===== config.mk =====
export PLATFORM = ihp-sg13g2
export DESIGN_NAME = parking_slot_arbiter
export DESIGN_NICKNAME = d
export VERILOG_FILES = /design/src/rtl/parking_slot_arbiter.sv
export SDC_FILE = /design/constraint.sdc
export NUM_CORES = 1
export LEC_CHECK = 0
export ABC_AREA = 1
export BUFFER_PORTS_ARGS = -buffer_cell sg13g2_buf_1
export CAP_MARGIN = 30
export CORE_UTILIZATION = 49
export DETAILED_ROUTE_END_ITERATION = 16
export PLACE_DENSITY = 0.83
export SYNTH_ARGS = -nofsm -noshare
export SYNTH_HDL_FRONTEND = slang
export SYNTH_SLANG_ARGS = --single-unit

===== constraint.sdc =====
create_clock -name clk -period 1.5 [get_ports clk]
set_input_delay 0.375 -clock clk [delete_from_list [all_inputs] [get_ports clk]]
set_output_delay 0.375 -clock clk [all_outputs]
set_load 0.01 [all_outputs]

===== src/rtl/parking_slot_arbiter.sv =====
// parking_slot_arbiter
// Shares one flat-occupancy table among G gate controllers. A requesting gate
// is chosen (PWD requests first, then round-robin), its entry/exit operation
// is applied atomically to the table, and the result is returned over a
// four-phase req/ack handshake.
//
// Ports:
//   clk         system clock, rising edge
//   rst_n       asynchronous active-low reset
//   req         per-gate request level, held until the matching ack is seen
//   op          per-gate operation: 0 = entry (occupy), 1 = exit (release)
//   pwd_flag    per-gate PWD priority qualifier
//   flat_number packed flat numbers, gate g uses [g*FW +: FW]
//   ack         per-gate acknowledge level (at most one bit high)
//   ok          per-gate result, valid while the matching ack is high
//   busy        high whenever the FSM is not idle
//   occ_map     occupancy table, bit f = 1 means flat f is occupied
//   occ_count   number of set bits in occ_map
module parking_slot_arbiter #(
    parameter int N  = 10,
    parameter int G  = 2,
    parameter int FW = $clog2(N) + 1
) (
    input  logic                    clk,
    input  logic                    rst_n,
    input  logic [G-1:0]            req,
    input  logic [G-1:0]            op,
    input  logic [G-1:0]            pwd_flag,
    input  logic [G*FW-1:0]         flat_number,
    output logic [G-1:0]            ack,
    output logic [G-1:0]            ok,
    output logic                    busy,
    output logic [N:0]              occ_map,
    output logic [$clog2(N+2)-1:0]  occ_count
);

    localparam int GW = (G > 1) ? $clog2(G) : 1;
    localparam int CW = $clog2(N + 2);

    typedef enum logic [1:0] {
        IDLE,
        CHECK,
        RESP
    } state_t;

    state_t          state_q, state_d;
    logic [GW-1:0]   last_q, last_d;
    logic [GW-1:0]   win_q, win_d;
    logic            op_q, op_d;
    logic [FW-1:0]   flat_q, flat_d;
    logic [G-1:0]    ack_q, ack_d;
    logic [G-1:0]    ok_q, ok_d;
    logic [N:0]      occ_map_q, occ_map_d;
    logic [CW-1:0]   occ_count_q, occ_count_d;

    logic [G-1:0]    cand;
    logic            found;
    logic [N:0]      flat_sel;
    logic [G-1:0]    win_hot;
    logic            req_win;
    logic            occ_hit;
    logic            in_range;
    logic            accept;

    // State register; reset leaves gate 0 first in round-robin order
    always_ff @(posedge clk or negedge rst_n) begin
        if (!rst_n) begin
            state_q     <= IDLE;
            last_q      <= GW'(G - 1);
            win_q       <= '0;
            op_q        <= 1'b0;
            flat_q      <= '0;
            ack_q       <= '0;
            ok_q        <= '0;
            occ_map_q   <= '0;
            occ_count_q <= '0;
        end else begin
            state_q     <= state_d;
            last_q      <= last_d;
            win_q       <= win_d;
            op_q        <= op_d;
            flat_q      <= flat_d;
            ack_q       <= ack_d;
            ok_q        <= ok_d;
            occ_map_q   <= occ_map_d;
            occ_count_q <= occ_count_d;
        end
    end

    // Arbitration, check-and-update and handshake sequencing
    always_comb begin
        state_d     = state_q;
        last_d      = last_q;
        win_d       = win_q;
        op_d        = op_q;
        flat_d      = flat_q;
        ack_d       = ack_q;
        ok_d        = ok_q;
        occ_map_d   = occ_map_q;
        occ_count_d = occ_count_q;
        cand        = '0;
        found       = 1'b0;
        flat_sel    = '0;
        win_hot     = '0;
        accept      = 1'b0;

        // One-hot decode of the latched flat; an out-of-range flat decodes
        // to all zeros, which doubles as the range check.
        for (int f = 0; f <= N; f++) begin
            if (flat_q == FW'(f)) flat_sel[f] = 1'b1;
        end
        for (int g = 0; g < G; g++) begin
            if (win_q == GW'(g)) win_hot[g] = 1'b1;
        end
        req_win  = |(req & win_hot);
        occ_hit  = |(occ_map_q & flat_sel);
        in_range = |flat_sel;

        case (state_q)
            IDLE: begin
                if (|req) begin
                    cand = (|(req & pwd_flag)) ? (req & pwd_flag) : req;
                    // Scan gates in order last+1, last+2, ... and take the
                    // first candidate.
                    for (int i = 1; i <= G; i++) begin
                        for (int g = 0; g < G; g++) begin
                            if (!found && cand[g] && (g == (int'(last_q) + i) % G)) begin
                                found  = 1'b1;
                                win_d  = GW'(g);
                                last_d = GW'(g);
                                op_d   = op[g];
                                flat_d = flat_number[g*FW +: FW];
                            end
                        end
                    end
                    state_d = CHECK;
                end
            end
            CHECK: begin
                if (in_range) begin
                    if (!op_q && !occ_hit) begin
                        accept      = 1'b1;
                        occ_map_d   = occ_map_q | flat_sel;
                        occ_count_d = occ_count_q + CW'(1);
                    end else if (op_q && occ_hit) begin
                        accept      = 1'b1;
                        occ_map_d   = occ_map_q & ~flat_sel;
                        occ_count_d = occ_count_q - CW'(1);
                    end
                end
                ack_d   = win_hot;
                ok_d    = accept ? win_hot : '0;
                state_d = RESP;
            end
            RESP: begin
                if (!req_win) begin
                    ack_d   = '0;
                    ok_d    = '0;
                    state_d = IDLE;
                end
            end
            default: begin
                state_d = IDLE;
            end
        endcase
    end

    assign ack       = ack_q;
    assign ok        = ok_q;
    assign busy      = (state_q != IDLE);
    assign occ_map   = occ_map_q;
    assign occ_count = occ_count_q;

endmodule


Word level (Yosys, flattened, before mapping) --
Index checks and enable logic that the tools add are counted.
Word-level totals: word-level logic and storage cells 117, register bits 29, output and inout port bits 20, input port bits 18
Operators by class: bitwise operators 8, multiplexer cells 49, reduce and logical (&&, ||, !) cells 31, $add $sub $neg 4, eq/ne operators 16
Operator list (count):
- zero test 32 bit | 2
- two-way mux 1 bit | 34
- bitwise AND 11 bit | 2
- two-way mux 11 bit | 2
- OR reduction 11 bit | 2
- == test 5 x 3 -> 1 bit (second input constant) | 4
- two-way mux 5 bit | 4
- == test 5 x 4 -> 1 bit (second input constant) | 3
- inverter 11 bit | 1
- bitwise OR 11 bit | 1
- == test 5 x 2 -> 1 bit (second input constant) | 2
- logical AND 1 bit | 9
- two-way mux 2 bit | 4
- two-way mux 4 bit | 2
- case mux 2 bit (2 select lines) | 2
- case mux 2 bit (3 select lines) | 1
- AND reduction 3 bit | 2
- nonzero test 2 bit | 3
- OR reduction 2 bit | 3
- == test 5 x 1 -> 1 bit (second input constant) | 1
- zero test 1 bit | 5
- zero test 5 bit | 1
- adder 4 x 1 -> 4 bit (second input constant) | 1
- bitwise AND 2 bit | 2
- 10 further kinds | 15

Depth between registers and ports, before layout --
Gate-level depths: netlist of run 1.
depth in word-level cells 24, depth in mapped cells 16, depth with buffers taken out 16

Worst setup path before layout of run 1 --
Ideal clock, no wire load.
kind reg-to-reg, start point register flat_q[1], end point register occ_map_q[3] (netlist: occ_map[3]), path slack 0.090 ns, required time 1.374 ns, clock period less this slack 1.410 ns, stages on the path, launching flop included 14, setup time 0.126 ns, arrival time 1.283 ns, buffers on the path 1, path through dfrbpq_1 > nand2b_2 > nor2_1 > nand2_1 > nand2_1 > nor2_2 > nand3_1 > a22oi_1 > nand2_2 > inv_2 > buf_8 > nand2_2 > nand2_1 > o21ai_1
On the way: cells in the longest elaborated chain, start to end 8, elaborated cells on any way between the ends 35, classes of those cells 10 x eq/ne; 13 x mux; 4 x bitwise; 8 x reduce/logical
Ends and longest elaborated chain:
- start, declared | RTL line 50 | logic [FW-1:0] flat_q, flat_d;
- start signal, assigned | RTL line 82 | flat_q <= flat_d;
- == test 5 x 1 -> 1 bit (tied with other cells) | RTL line 110 | if (flat_q == FW'(f)) flat_sel[f] = 1'b1;
- two-way mux 1 bit | RTL line 110
- bitwise AND 11 bit | RTL line 116 | occ_hit = |(occ_map_q & flat_sel);
- OR reduction 11 bit | RTL line 116
- zero test 1 bit | RTL line 141 | if (!op_q && !occ_hit) begin
- logical AND 1 bit | RTL line 141
- nonzero test 2 bit (no source line)
- AND reduction 3 bit (no source line)
- end signal, assigned | RTL line 85 | occ_map_q <= occ_map_d;
- end, declared | RTL line 53 | logic [N:0] occ_map_q, occ_map_d;
Parallel ways exist; a longest one is shown, timed or not. The select of a mux whose other input is x is not followed. A chain may end at the register's enable or synchronous reset.

Worst setup path after layout of run 1 --
start point register flat_q[4], end point register occ_count_q[3] (netlist: occ_count[3])
On the way: cells in the longest elaborated chain, start to end 8, elaborated cells on any way between the ends 31, classes of those cells 10 x eq/ne; 12 x mux; 1 x bitwise; 8 x reduce/logical
Ends and longest elaborated chain:
- == test 5 x 1 -> 1 bit (tied with other cells) | RTL line 110
- two-way mux 1 bit | RTL line 110
- bitwise AND 11 bit | RTL line 116
- OR reduction 11 bit | RTL line 116
- zero test 1 bit | RTL line 141
- logical AND 1 bit | RTL line 141
- nonzero test 2 bit (no source line)
- AND reduction 3 bit (no source line)
- end signal, assigned | RTL line 86 | occ_count_q <= occ_count_d;
- end, declared | RTL line 54 | logic [CW-1:0] occ_count_q, occ_count_d;
Parallel ways exist; a longest one is shown, timed or not.

==> results of run 1 <==
power breakdown:
part,total [mW],switching (mW),internal (mW)
clock,0.416,0.191,0.225
sequential,1.67,0.176,1.49
combinational,1.37,0.777,0.592
Yosys cell counts:
cell	instances	area, um2
inv_1	28	152
nand2b_2	1	14.5
nor3_1	5	45.4
nand2b_1	4	36.3
xnor2_1	3	43.5
inv_2	5	36.3
nor2_2	5	54.4
xor2_1	1	14.5
a21oi_1	3	27.2
a21o_1	2	25.4
nand4_1	3	32.7
buf_8	1	23.6
nor2b_1	3	27.2
nor2_1	21	152
nand2_2	9	98.0
dfrbpq_1	29	1420
buf_1	2	14.5
nand2_1	43	312
a22oi_1	6	65.1
o21ai_1	26	236
nand3_1	12	109
nor3_2	1	16.3
routing by layer:
metal / vias to the layer above / GRT usage, %
Metal5: - / 0
Metal4: 0 / 0
Metal3: 50 / 9.84
Metal2: 684 / 17.0
Metal1: 876 / -
worst max-delay path, stage by stage, from the launching register on:
cell,delay [ns]
dfrbpq_2,0.20
nor2_2,0.10
nand2_2,0.12
buf_1,0.10
nor3_1,0.10
nor2_1,0.07
nand2_1,0.05
nor2_2,0.04
nand3_1,0.06
buf_2,0.10
buf_8,0.08
xor2_1,0.13
nand3_1,0.11
nand3_1,0.06
nand2_1,0.04
flip-flops by register name, indices dropped and copies added (netlist names):
| signal | flops |
|---|---|
| ack | 2 |
| flat_q | 5 |
| last_q | 1 |
| occ_count | 4 |
| occ_map | 11 |
| ok | 2 |
| op_q | 1 |
| state_q | 2 |
| win_q | 1 |
stage by stage:
stage	cells	hold WS (ns)	setup WS [ns]	TNS (ns)
after floorplan	213	0.293	0.0902	0
after global placement	259	0.277	0.0762	0
after detailed placement	259	0.280	0.0317	0
after CTS	271	0.292	0.00854	0
after global routing	300	0.313	-0.151	-1.53
final	300	0.289	0.00704	0
area by class of cell:
class / instances / share of cell area, %
repair buffers: 78 / 17.3
flip-flops and latches: 29 / 37.3
clock buffers: 9 / 3.41
inverters: 33 / 5.22
clock inverters: 3 / 0.427
multi-input cells: 148 / 36.4
worst paths after layout:
path                                 to  startpoint  slack, ns
max                        occ_count[3]   flat_q[4]      0.007
min                              ack[1]      ack[1]       0.29
max reg2reg                occ_count[3]   flat_q[4]      0.007
min reg2reg                      ack[1]      ack[1]       0.29
max in group asynchronous   occ_map[10]       rst_n       0.73
min in group asynchronous        ack[1]       rst_n       0.47
repair_timing:
item | 4_1_cts | 5_1_grt
setup buffers | 0 | 30
pin swaps | 0 | 19
endpoints found under the setup margin | 1 | 17
gates resized for setup | 1 | 35
cells by family (layout without fill, tap and decap cells):
| kind of cell | Yosys count | in the layout | share of synthesized area (%) |
|---|---|---|---|
| buf+inv | 36 | 123 | 7.67 |
| compound gates | 37 | 37 | 12.0 |
| simple gates | 107 | 107 | 30.4 |
| xor+xnor | 4 | 4 | 1.96 |
| flops | 29 | 29 | 48.0 |
==> metrics.cfg, run 1 <==
[worst_hold_path]
hold_depth = 2
hp-class = register to register

[floorplanning]
core_mm2 = 0.00584
die_w_um = 113
fp-row-count = 20
dieArea_mm2 = 0.0127
tap-cell-count = 0
initial_core_util_pct = 50.6
ioPinCount = 38
die_h_um = 113

[sta]
drv_fanout = 0
setup_violations = 0
max_freq_mhz = 670
period_share_pct = 99.5
worst_pin_slew_ns = 0.271
rsz0062_at_grt = true
maxSlewHeadroom_pct = 89.2
min_period_ns = 1.49
skew_ns = 0.00489
report.final.slew_viol_count = 0
hold_violations = 0

[route]
top_layer = Metal4
drc = 0
vias = 1610
wl_per_cell_um = 19.7
first_iter_violations = 122
vias_per_cell = 5.37
metal2_length_mm = 3.16
dr.pass1.iters = 4
routed_wl_mm = 5.91
metal4_length_um = 248
antenna_left = 0
metal3_length_mm = 2.50

[grt]
grt_pass1_wl_mm = 8.78
overflow = 0
grtUsageTotal_pct = 6.49
grt_max_degree = 9
grt_pass1_vias = 1449
antenna_found_initial = 0

[pwr]
power_mw = 3.46
p_per_area_mw_per_mm2 = 903
p_leak_nw = 147
peakVddDrop_mv = 10.7

[flow_run]
drv_cap = 0

[placed_design]
dp_hpwl_mm = 4.32
io_buffer_count = 37
gp_congestion = 0.541
place_area_mm2 = 0.00332

[clocking]
ctsHtreeMaxLevel = 3
clock_path_buffers = 2
clock-sinks = 29
clk_pin_slew_ns = 0.04
cts_tree = done
cts_hold_buf = 0
cts_buffers = 9
root_buffer = buf_4
clk_latency_ns = 0.22

[yosys]
ys_types = 22
ys_seq_elements = 29
yosysSeqAreaShare_pct = 48.0
avgSynthCellArea_um2 = 13.9
synth_cells = 213
syn_area_mm2 = 0.00296
syn_nets = 231
yosys_warnings = 1

[setup_path]
reg2reg_depth = 14
cp_max_fo = 7
cp.required_ns = 1.61
cp-end-kind = register
cp_data_arrival_time_ns = 1.60
start_kind = register
crit_type = register to register

[layout]
stdcell_area_mm2 = 0.00383
multi_input_comb_area_mm2 = 0.00139
final_common_cell = buf_1
regArea_mm2 = 0.00143
post-route-util_pct = 65.5
num-fill-cells = 310
drive_gt1_share_pct = 21.7
final_nets = 317
area_growth_pct = 29.4
final_cell_mix = buf_1 (69), nand2_1 (36), inv_1 (29)
diodes = 0

[outcome]
outcome = completed

Power figures use the tool's default switching activity.
==> run 2: changes to the inputs <==
Settings changed: ABC_AREA 1 to 0.
==> run 2 against run 1 <==
  * Worst hold slack worse by 0.017 ns
  * Power decreased by 20%
  * Sequential cell count stayed put
  * Critical path type unchanged
  * Wire length fell by 8.3%
  * Sequential power decreased by 7%
  * Critical endpoint is now occ_count[2]
  * First-iteration DRC count increased by 20%
  * Global-route usage barely moved
  * Synthesized cell count fell by 14%
  * Register-to-register slack improved by 0.08 ns
  * Clock skew hardly changed
==> metrics.cfg, run 2 <==
[floorplanning]
core_mm2 = 0.00581  ; -0.62%
fp-row-count = 20  ; unchanged
die_w_um = 112  ; -0.19%
dieArea_mm2 = 0.0127  ; -0.38%
die_h_um = 112  ; -0.19%
ioPinCount = 38  ; unchanged
tap-cell-count = 0  ; unchanged
initial_core_util_pct = 50.7  ; about the same

[setup_path]
crit_path_start = flat_q[0]
r2r_slack_ns = 0.09  ; +0.08 ns
cp.required_ns = 1.60  ; about the same
reg2reg_depth = 7  ; -7
crit_type = register to register
rr_endpoint = occ_count[2]
cp-end-kind = register
cp_data_arrival_time_ns = 1.52  ; -0.08 ns
r2r_start = flat_q[0]
crit_end = occ_count[2]
start_kind = register
cp_max_fo = 7  ; unchanged

[clocking]
cts_tree = done
root_buffer = buf_4
clock_path_buffers = 2  ; unchanged
clk_latency_ns = 0.22  ; about the same
cts_setup_buffers = 0  ; unchanged
clk_pin_slew_ns = 0.04  ; about the same
cts_buffers = 9  ; unchanged
ctsHtreeMaxLevel = 3  ; unchanged
clock-sinks = 29  ; unchanged

[placed_design]
gp_congestion = 0.532  ; -1.6%
place_area_mm2 = 0.00321  ; -3.2%
io_buffer_count = 37  ; unchanged
pre_cts_ws_ns = 0.0965  ; +0.0648 ns
dp_hpwl_mm = 4.23  ; -2.0%

[route]
vias = 1480  ; -8.1%
antenna_left = 0  ; unchanged
dr.pass1.iters = 4  ; unchanged
wl_per_cell_um = 22.4  ; +14%
vias_per_cell = 6.12  ; +14%
first_iter_violations = 146  ; +20%
routed_wl_mm = 5.42  ; -8.3%
drc = 0  ; unchanged

[layout]
final_cell_mix = buf_1 (52), dfrbpq_1 (29), a21oi_1 (28)
area_growth_pct = 14.2
final_common_cell = buf_1
largest_register_ffs = 11  ; unchanged
stdcell_area_mm2 = 0.00336  ; -12%
diodes = 0  ; unchanged
regArea_mm2 = 0.00142  ; -0.51%
drive_gt1_share_pct = 5.37  ; -16 points
num-fill-cells = 332  ; +7.1%
post-route-util_pct = 57.8  ; -7.7 points
final_nets = 259  ; -18%
multi_input_comb_area_mm2 = 0.00132  ; -5.0%

[pwr]
intPower_mw = 1.94  ; -16%
p_leak_nw = 165  ; +12%
swShare_pct = 29.4  ; -3.7 points
peakVddDrop_mv = 5.69  ; -47%
power_mw = 2.76  ; -20%
pwr-share-seq_pct = 56.6  ; +8.2 points
power.switching_mw = 0.812  ; -29%
power_frac_comb_pct = 28.7  ; -11 points
p_clk_share_pct = 14.7  ; +2.7 points
p_per_area_mw_per_mm2 = 821  ; -9.1%

[yosys]
synthTopCellsByArea = dfrbpq_1 (48%), a21oi_1 (8.6%), o21ai_1 (7.1%)
syn_area_mm2 = 0.00294  ; -0.55%
synth_comb_area_leader = compound AO/OA/AOI/OAI gates
synth_top_area_cell = dfrbpq_1
ys_types = 29  ; +32%
synth_top_area_share_pct = 48.3  ; +0.27 points
yosys.area_share.simple_pct = 18.8  ; -12 points
synth_xor_area_share_pct = 1.97  ; +0.011 points
muxShareOfSynthArea_pct = 2.47  ; +2.5 points
yosys_warnings = 1  ; unchanged
synth_common_cells = dfrbpq_1 (29), a21oi_1 (28), o21ai_1 (23)
synth_most_common_cell = dfrbpq_1
syn_nets = 202  ; -13%
avgSynthCellArea_um2 = 16.0  ; +15%
ys_seq_elements = 29  ; unchanged
synth_flop_cell = dfrbpq_1
yosysSeqAreaShare_pct = 48.3  ; +0.27 points
synth_cells = 184  ; -14%
synth_compound_area_share_pct = 21.8  ; +9.8 points

[sta]
period_share_pct = 94.2  ; -5.4 points
drv_fanout = 0  ; unchanged
min_period_ns = 1.41  ; -0.0807 ns
setup-tns-final_ns = 0  ; unchanged
hold_violations = 0  ; unchanged
report.final.slew_viol_count = 0  ; unchanged
rsz0062_at_grt = false
setup_violations = 0  ; unchanged
maxSlewHeadroom_pct = 89.5  ; +0.33 points
fin_ws_ns = 0.0877  ; +0.0807 ns
skew_ns = 0.00445  ; -0.000446 ns
max_freq_mhz = 708  ; +5.7%
worst_pin_slew_ns = 0.263  ; -0.00818 ns

[grt]
grt_max_degree = 9  ; unchanged
antenna_found_initial = 0  ; unchanged
grt_pass1_vias = 1503  ; +3.7%
grtUsageTotal_pct = 6.46  ; -0.032 points
overflow = 0  ; unchanged
grt_pass1_wl_mm = 8.69  ; -1.1%

[flow_run]
drv_cap = 0  ; unchanged

[outcome]
outcome = completed

[worst_hold_path]
hp-class = register to register

==> run 2: kinds of logic after synthesis <==
| group | after synthesis |
|---|---|
| AOI/OAI and AO/OA | 66 |
| and+or+nand+nor | 59 |
| DFF | 29 |
| buffers and inverters | 22 |
| xor gates and xnor gates | 4 |
| muxes | 4 |
==> run 2: routing by layer <==
layer | global-route usage [%] | up-vias | routed length [um]
Metal2 | 15.8 | 646 | 2610
Metal5 | 0 | - | 0
Metal4 | 0.345 | 0 | 263
Metal3 | 10.4 | 49 | 2540
Metal1 | - | 785 | -
==> run 2: worst min-delay path by stage <==
stage                       startpoint            to  slack (ns)  cells after the start
after floorplan           occ_count[3]  occ_count[3]        0.28                      1
after global placement    occ_count[3]  occ_count[3]        0.26                      1
after detailed placement  occ_count[3]  occ_count[3]        0.27                      1
after CTS                 occ_count[3]  occ_count[3]        0.28                      1
after global routing      occ_count[3]  occ_count[3]        0.29                      1
final                     occ_count[3]  occ_count[3]        0.27                      1
==> run 2: layout make-up <==
class                      count  share of cell area, %
clock buffer                   9                   3.89
clock inverter                 3                  0.486
inverter                      15                   2.43
multi-input combinational    133                   39.4
sequential                    29                   42.3
timing repair buffer          53                   11.5
==> run 2: power groups by stage <==
stage | Clock, mW | Sequential [mW] | Combinational [mW]
after global placement | 0 | 1.56 | 0.775
after detailed placement | 0 | 1.57 | 0.792
after CTS | 0.416 | 1.56 | 0.797
final | 0.406 | 1.56 | 0.791
after global routing | 0.451 | 1.59 | 0.897
after floorplan | 0 | 1.55 | 0.599
==> run 2: timing repair <==
| action | CTS | global route |
|---|---|---|
| gates resized for setup | 0 | 1 |
| setup endpoints to repair | 0 | 1 |
| hold endpoints to repair | 0 | 0 |
| hold buffers | 0 | 0 |
==> run 2: critical path, cell delays in order, from the launching register on <==
cell,delay (ns)
dfrbpq_1,0.23
buf_1,0.18
nand2b_1,0.11
o21ai_1,0.06
a22oi_1,0.21
and2_1,0.22
mux2_1,0.19
xor2_1,0.09
==> run 2: through the flow <==
| stage | cells | hold slack [ns] |
|---|---|---|
| after floorplan | 184 | 0.281 |
| after global placement | 230 | 0.265 |
| after detailed placement | 230 | 0.269 |
| after CTS | 242 | 0.279 |
| after global routing | 242 | 0.286 |
| final | 242 | 0.273 |
==> run 3: changes to the inputs <==
Settings changed: CORE_MARGIN set to 30, MAX_ROUTING_LAYER set to Metal4.
==> run 3 against run 2 <==
  * First-iteration DRC count shrank 55%
  * Critical path depth grew 1
  * Cell count is 1.7% higher
  * Sequential power barely moved
  * Clock-buffer cell count unchanged
  * Clock skew rose by 0.0031 ns
  * Worst hold slack got worse by 0.0018 ns
  * Highest routed layer unchanged
==> metrics.cfg, run 3 (same netlist as run 2, synthesis figures left out) <==
[layout]
regArea_mm2 = 0.00142  ; unchanged
multi_input_comb_area_mm2 = 0.00132  ; unchanged
largest_register_ffs = 11  ; unchanged
diodes = 0  ; unchanged
num-fill-cells = 335  ; +0.90%
final_common_cell = buf_1
final_cell_mix = buf_1 (55), dfrbpq_1 (29), a21oi_1 (28)
area_growth_pct = 15.2
final_nets = 263  ; +1.5%
drive_gt1_share_pct = 5.69  ; +0.32 points

[floorplanning]
ioPinCount = 38  ; unchanged
die_h_um = 137  ; +22%
initial_core_util_pct = 50.7  ; unchanged
dieArea_mm2 = 0.0189  ; +49%
die_w_um = 137  ; +22%
core_mm2 = 0.00581  ; unchanged
fp-row-count = 20  ; unchanged
tap-cell-count = 0  ; unchanged

[route]
vias = 1519  ; +2.6%
antenna_left = 0  ; unchanged
dr.pass1.iters = 4  ; unchanged
wl_per_cell_um = 24.9  ; +11%
routed_wl_mm = 6.13  ; +13%
vias_per_cell = 6.17  ; +0.97%
first_iter_violations = 66  ; -55%
drc = 0  ; unchanged

[placed_design]
dp_hpwl_mm = 4.85  ; +14%
io_buffer_count = 37  ; unchanged
gp_congestion = 0.694  ; +30%

[flow_run]
drv_cap = 0  ; unchanged

[sta]
report.final.slew_viol_count = 0  ; unchanged
maxSlewHeadroom_pct = 89.8  ; +0.29 points
max_freq_mhz = 706  ; -0.31%
period_share_pct = 94.4  ; +0.29 points
worst_pin_slew_ns = 0.256  ; -0.00723 ns
drv_fanout = 0  ; unchanged
min_period_ns = 1.42  ; +0.00437 ns
setup_violations = 0  ; unchanged
skew_ns = 0.00756  ; +0.00312 ns
setup-tns-final_ns = 0  ; unchanged
hold_violations = 0  ; unchanged

[clocking]
cts_buffers = 9  ; unchanged
root_buffer = buf_4
clk_pin_slew_ns = 0.04  ; about the same
clk_latency_ns = 0.22  ; about the same
ctsHtreeMaxLevel = 3  ; unchanged
clock-sinks = 29  ; unchanged
clock_path_buffers = 2  ; unchanged
cts_tree = done

[outcome]
outcome = completed

[pwr]
p_leak_nw = 164  ; -0.44%
peakVddDrop_mv = 7.39  ; +30%
power_mw = 2.77  ; +0.57%
power_frac_comb_pct = 28.8  ; about the same
p_clk_share_pct = 14.7  ; about the same
pwr-share-seq_pct = 56.5  ; about the same
swShare_pct = 29.9  ; +0.45 points
power.switching_mw = 0.829  ; +2.1%
intPower_mw = 1.94  ; about the same
p_per_area_mw_per_mm2 = 818  ; -0.35%

[setup_path]
start_kind = register
crit_type = register to register
slowest_stage = dfrbpq_1
cp.required_ns = 1.60  ; about the same
crit_chain = buf_1, nand2b_1, o21ai_1, a22oi_1, buf_2, and2_1, mux2_1, xor2_1
slowest_delay_ns = 0.24  ; about the same
cp_data_arrival_time_ns = 1.52  ; about the same
cp-end-kind = register
cp_max_fo = 7  ; unchanged

[grt]
grtUsageTotal_pct = 6.11  ; -0.35 points
grt_pass1_vias = 1502  ; -0.067%
grt_pass1_wl_mm = 9.33  ; +7.4%
antenna_found_initial = 0  ; unchanged
overflow = 0  ; unchanged
grt_max_degree = 9  ; unchanged

[worst_hold_path]
hp-class = register to register

run 3: area by class of cell:
type / instances / area share (%)
clock buffers: 9 / 3.85
multi-input cells: 133 / 39.0
clock inverters: 3 / 0.482
repair buffers: 57 / 12.3
flip-flops and latches: 29 / 41.9
inverters: 15 / 2.41
run 3: timing repair:
item                                    CTS  global route
endpoints found under the hold margin     0             0
endpoints found under the setup margin    0            12
setup buffers                             0             5
gates resized for setup                   0             1
hold buffers                              0             0
run 3: metal layers:
| layer | global-route usage (%) | routed length [um] |
|---|---|---|
| Metal4 | 0.0235 | 271 |
| Metal2 | 10.2 | 2880 |
| Metal3 | 7.64 | 2980 |
| Metal5 | - | 0 |
run 3: per-stage QoR:
step                area (um2)  utilization (%)  worst slack [ns]  hold WS (ns)  cells
floorplan                 2940                -             0.219         0.281    184
global placement          3200             55.2             0.114         0.264    229
detailed placement        3200             55.2            0.0478         0.268    229
CTS                       3350             57.7            0.0347         0.278    241
global route              3390             58.4          -0.00382         0.283    246
finish                    3390             58.4            0.0833         0.271    246
run 3: critical path: cells and delay by family (launching register included):
kind            cells  cell delay [ns]
xor+xnor            1             0.09
buf+inv             2             0.31
compound gates      2             0.18
mux                 1             0.20
simple gates        2             0.28
flops               1             0.24
run 3: power groups by stage:
stage / Sequential, mW / Combinational, mW / Clock [mW]
final: 1.57 / 0.799 / 0.407
after global routing: 1.59 / 0.892 / 0.447
after CTS: 1.57 / 0.798 / 0.417
after detailed placement: 1.58 / 0.793 / 0
after global placement: 1.57 / 0.773 / 0
after floorplan: 1.55 / 0.599 / 0
run 3: worst paths after layout:
check | from | to | slack [ns] | cells after the start
worst max-delay path | flat_q[0] | occ_count[2] | 0.08 | 8
worst min-delay path | occ_count[3] | occ_count[3] | 0.27 | 1
worst max register to register | flat_q[0] | occ_count[2] | 0.08 | 8
worst min register to register | occ_count[3] | occ_count[3] | 0.27 | 1
max in group asynchronous | rst_n | occ_map[8] | 0.76 | 2
min in group asynchronous | rst_n | occ_count[3] | 0.47 | 1
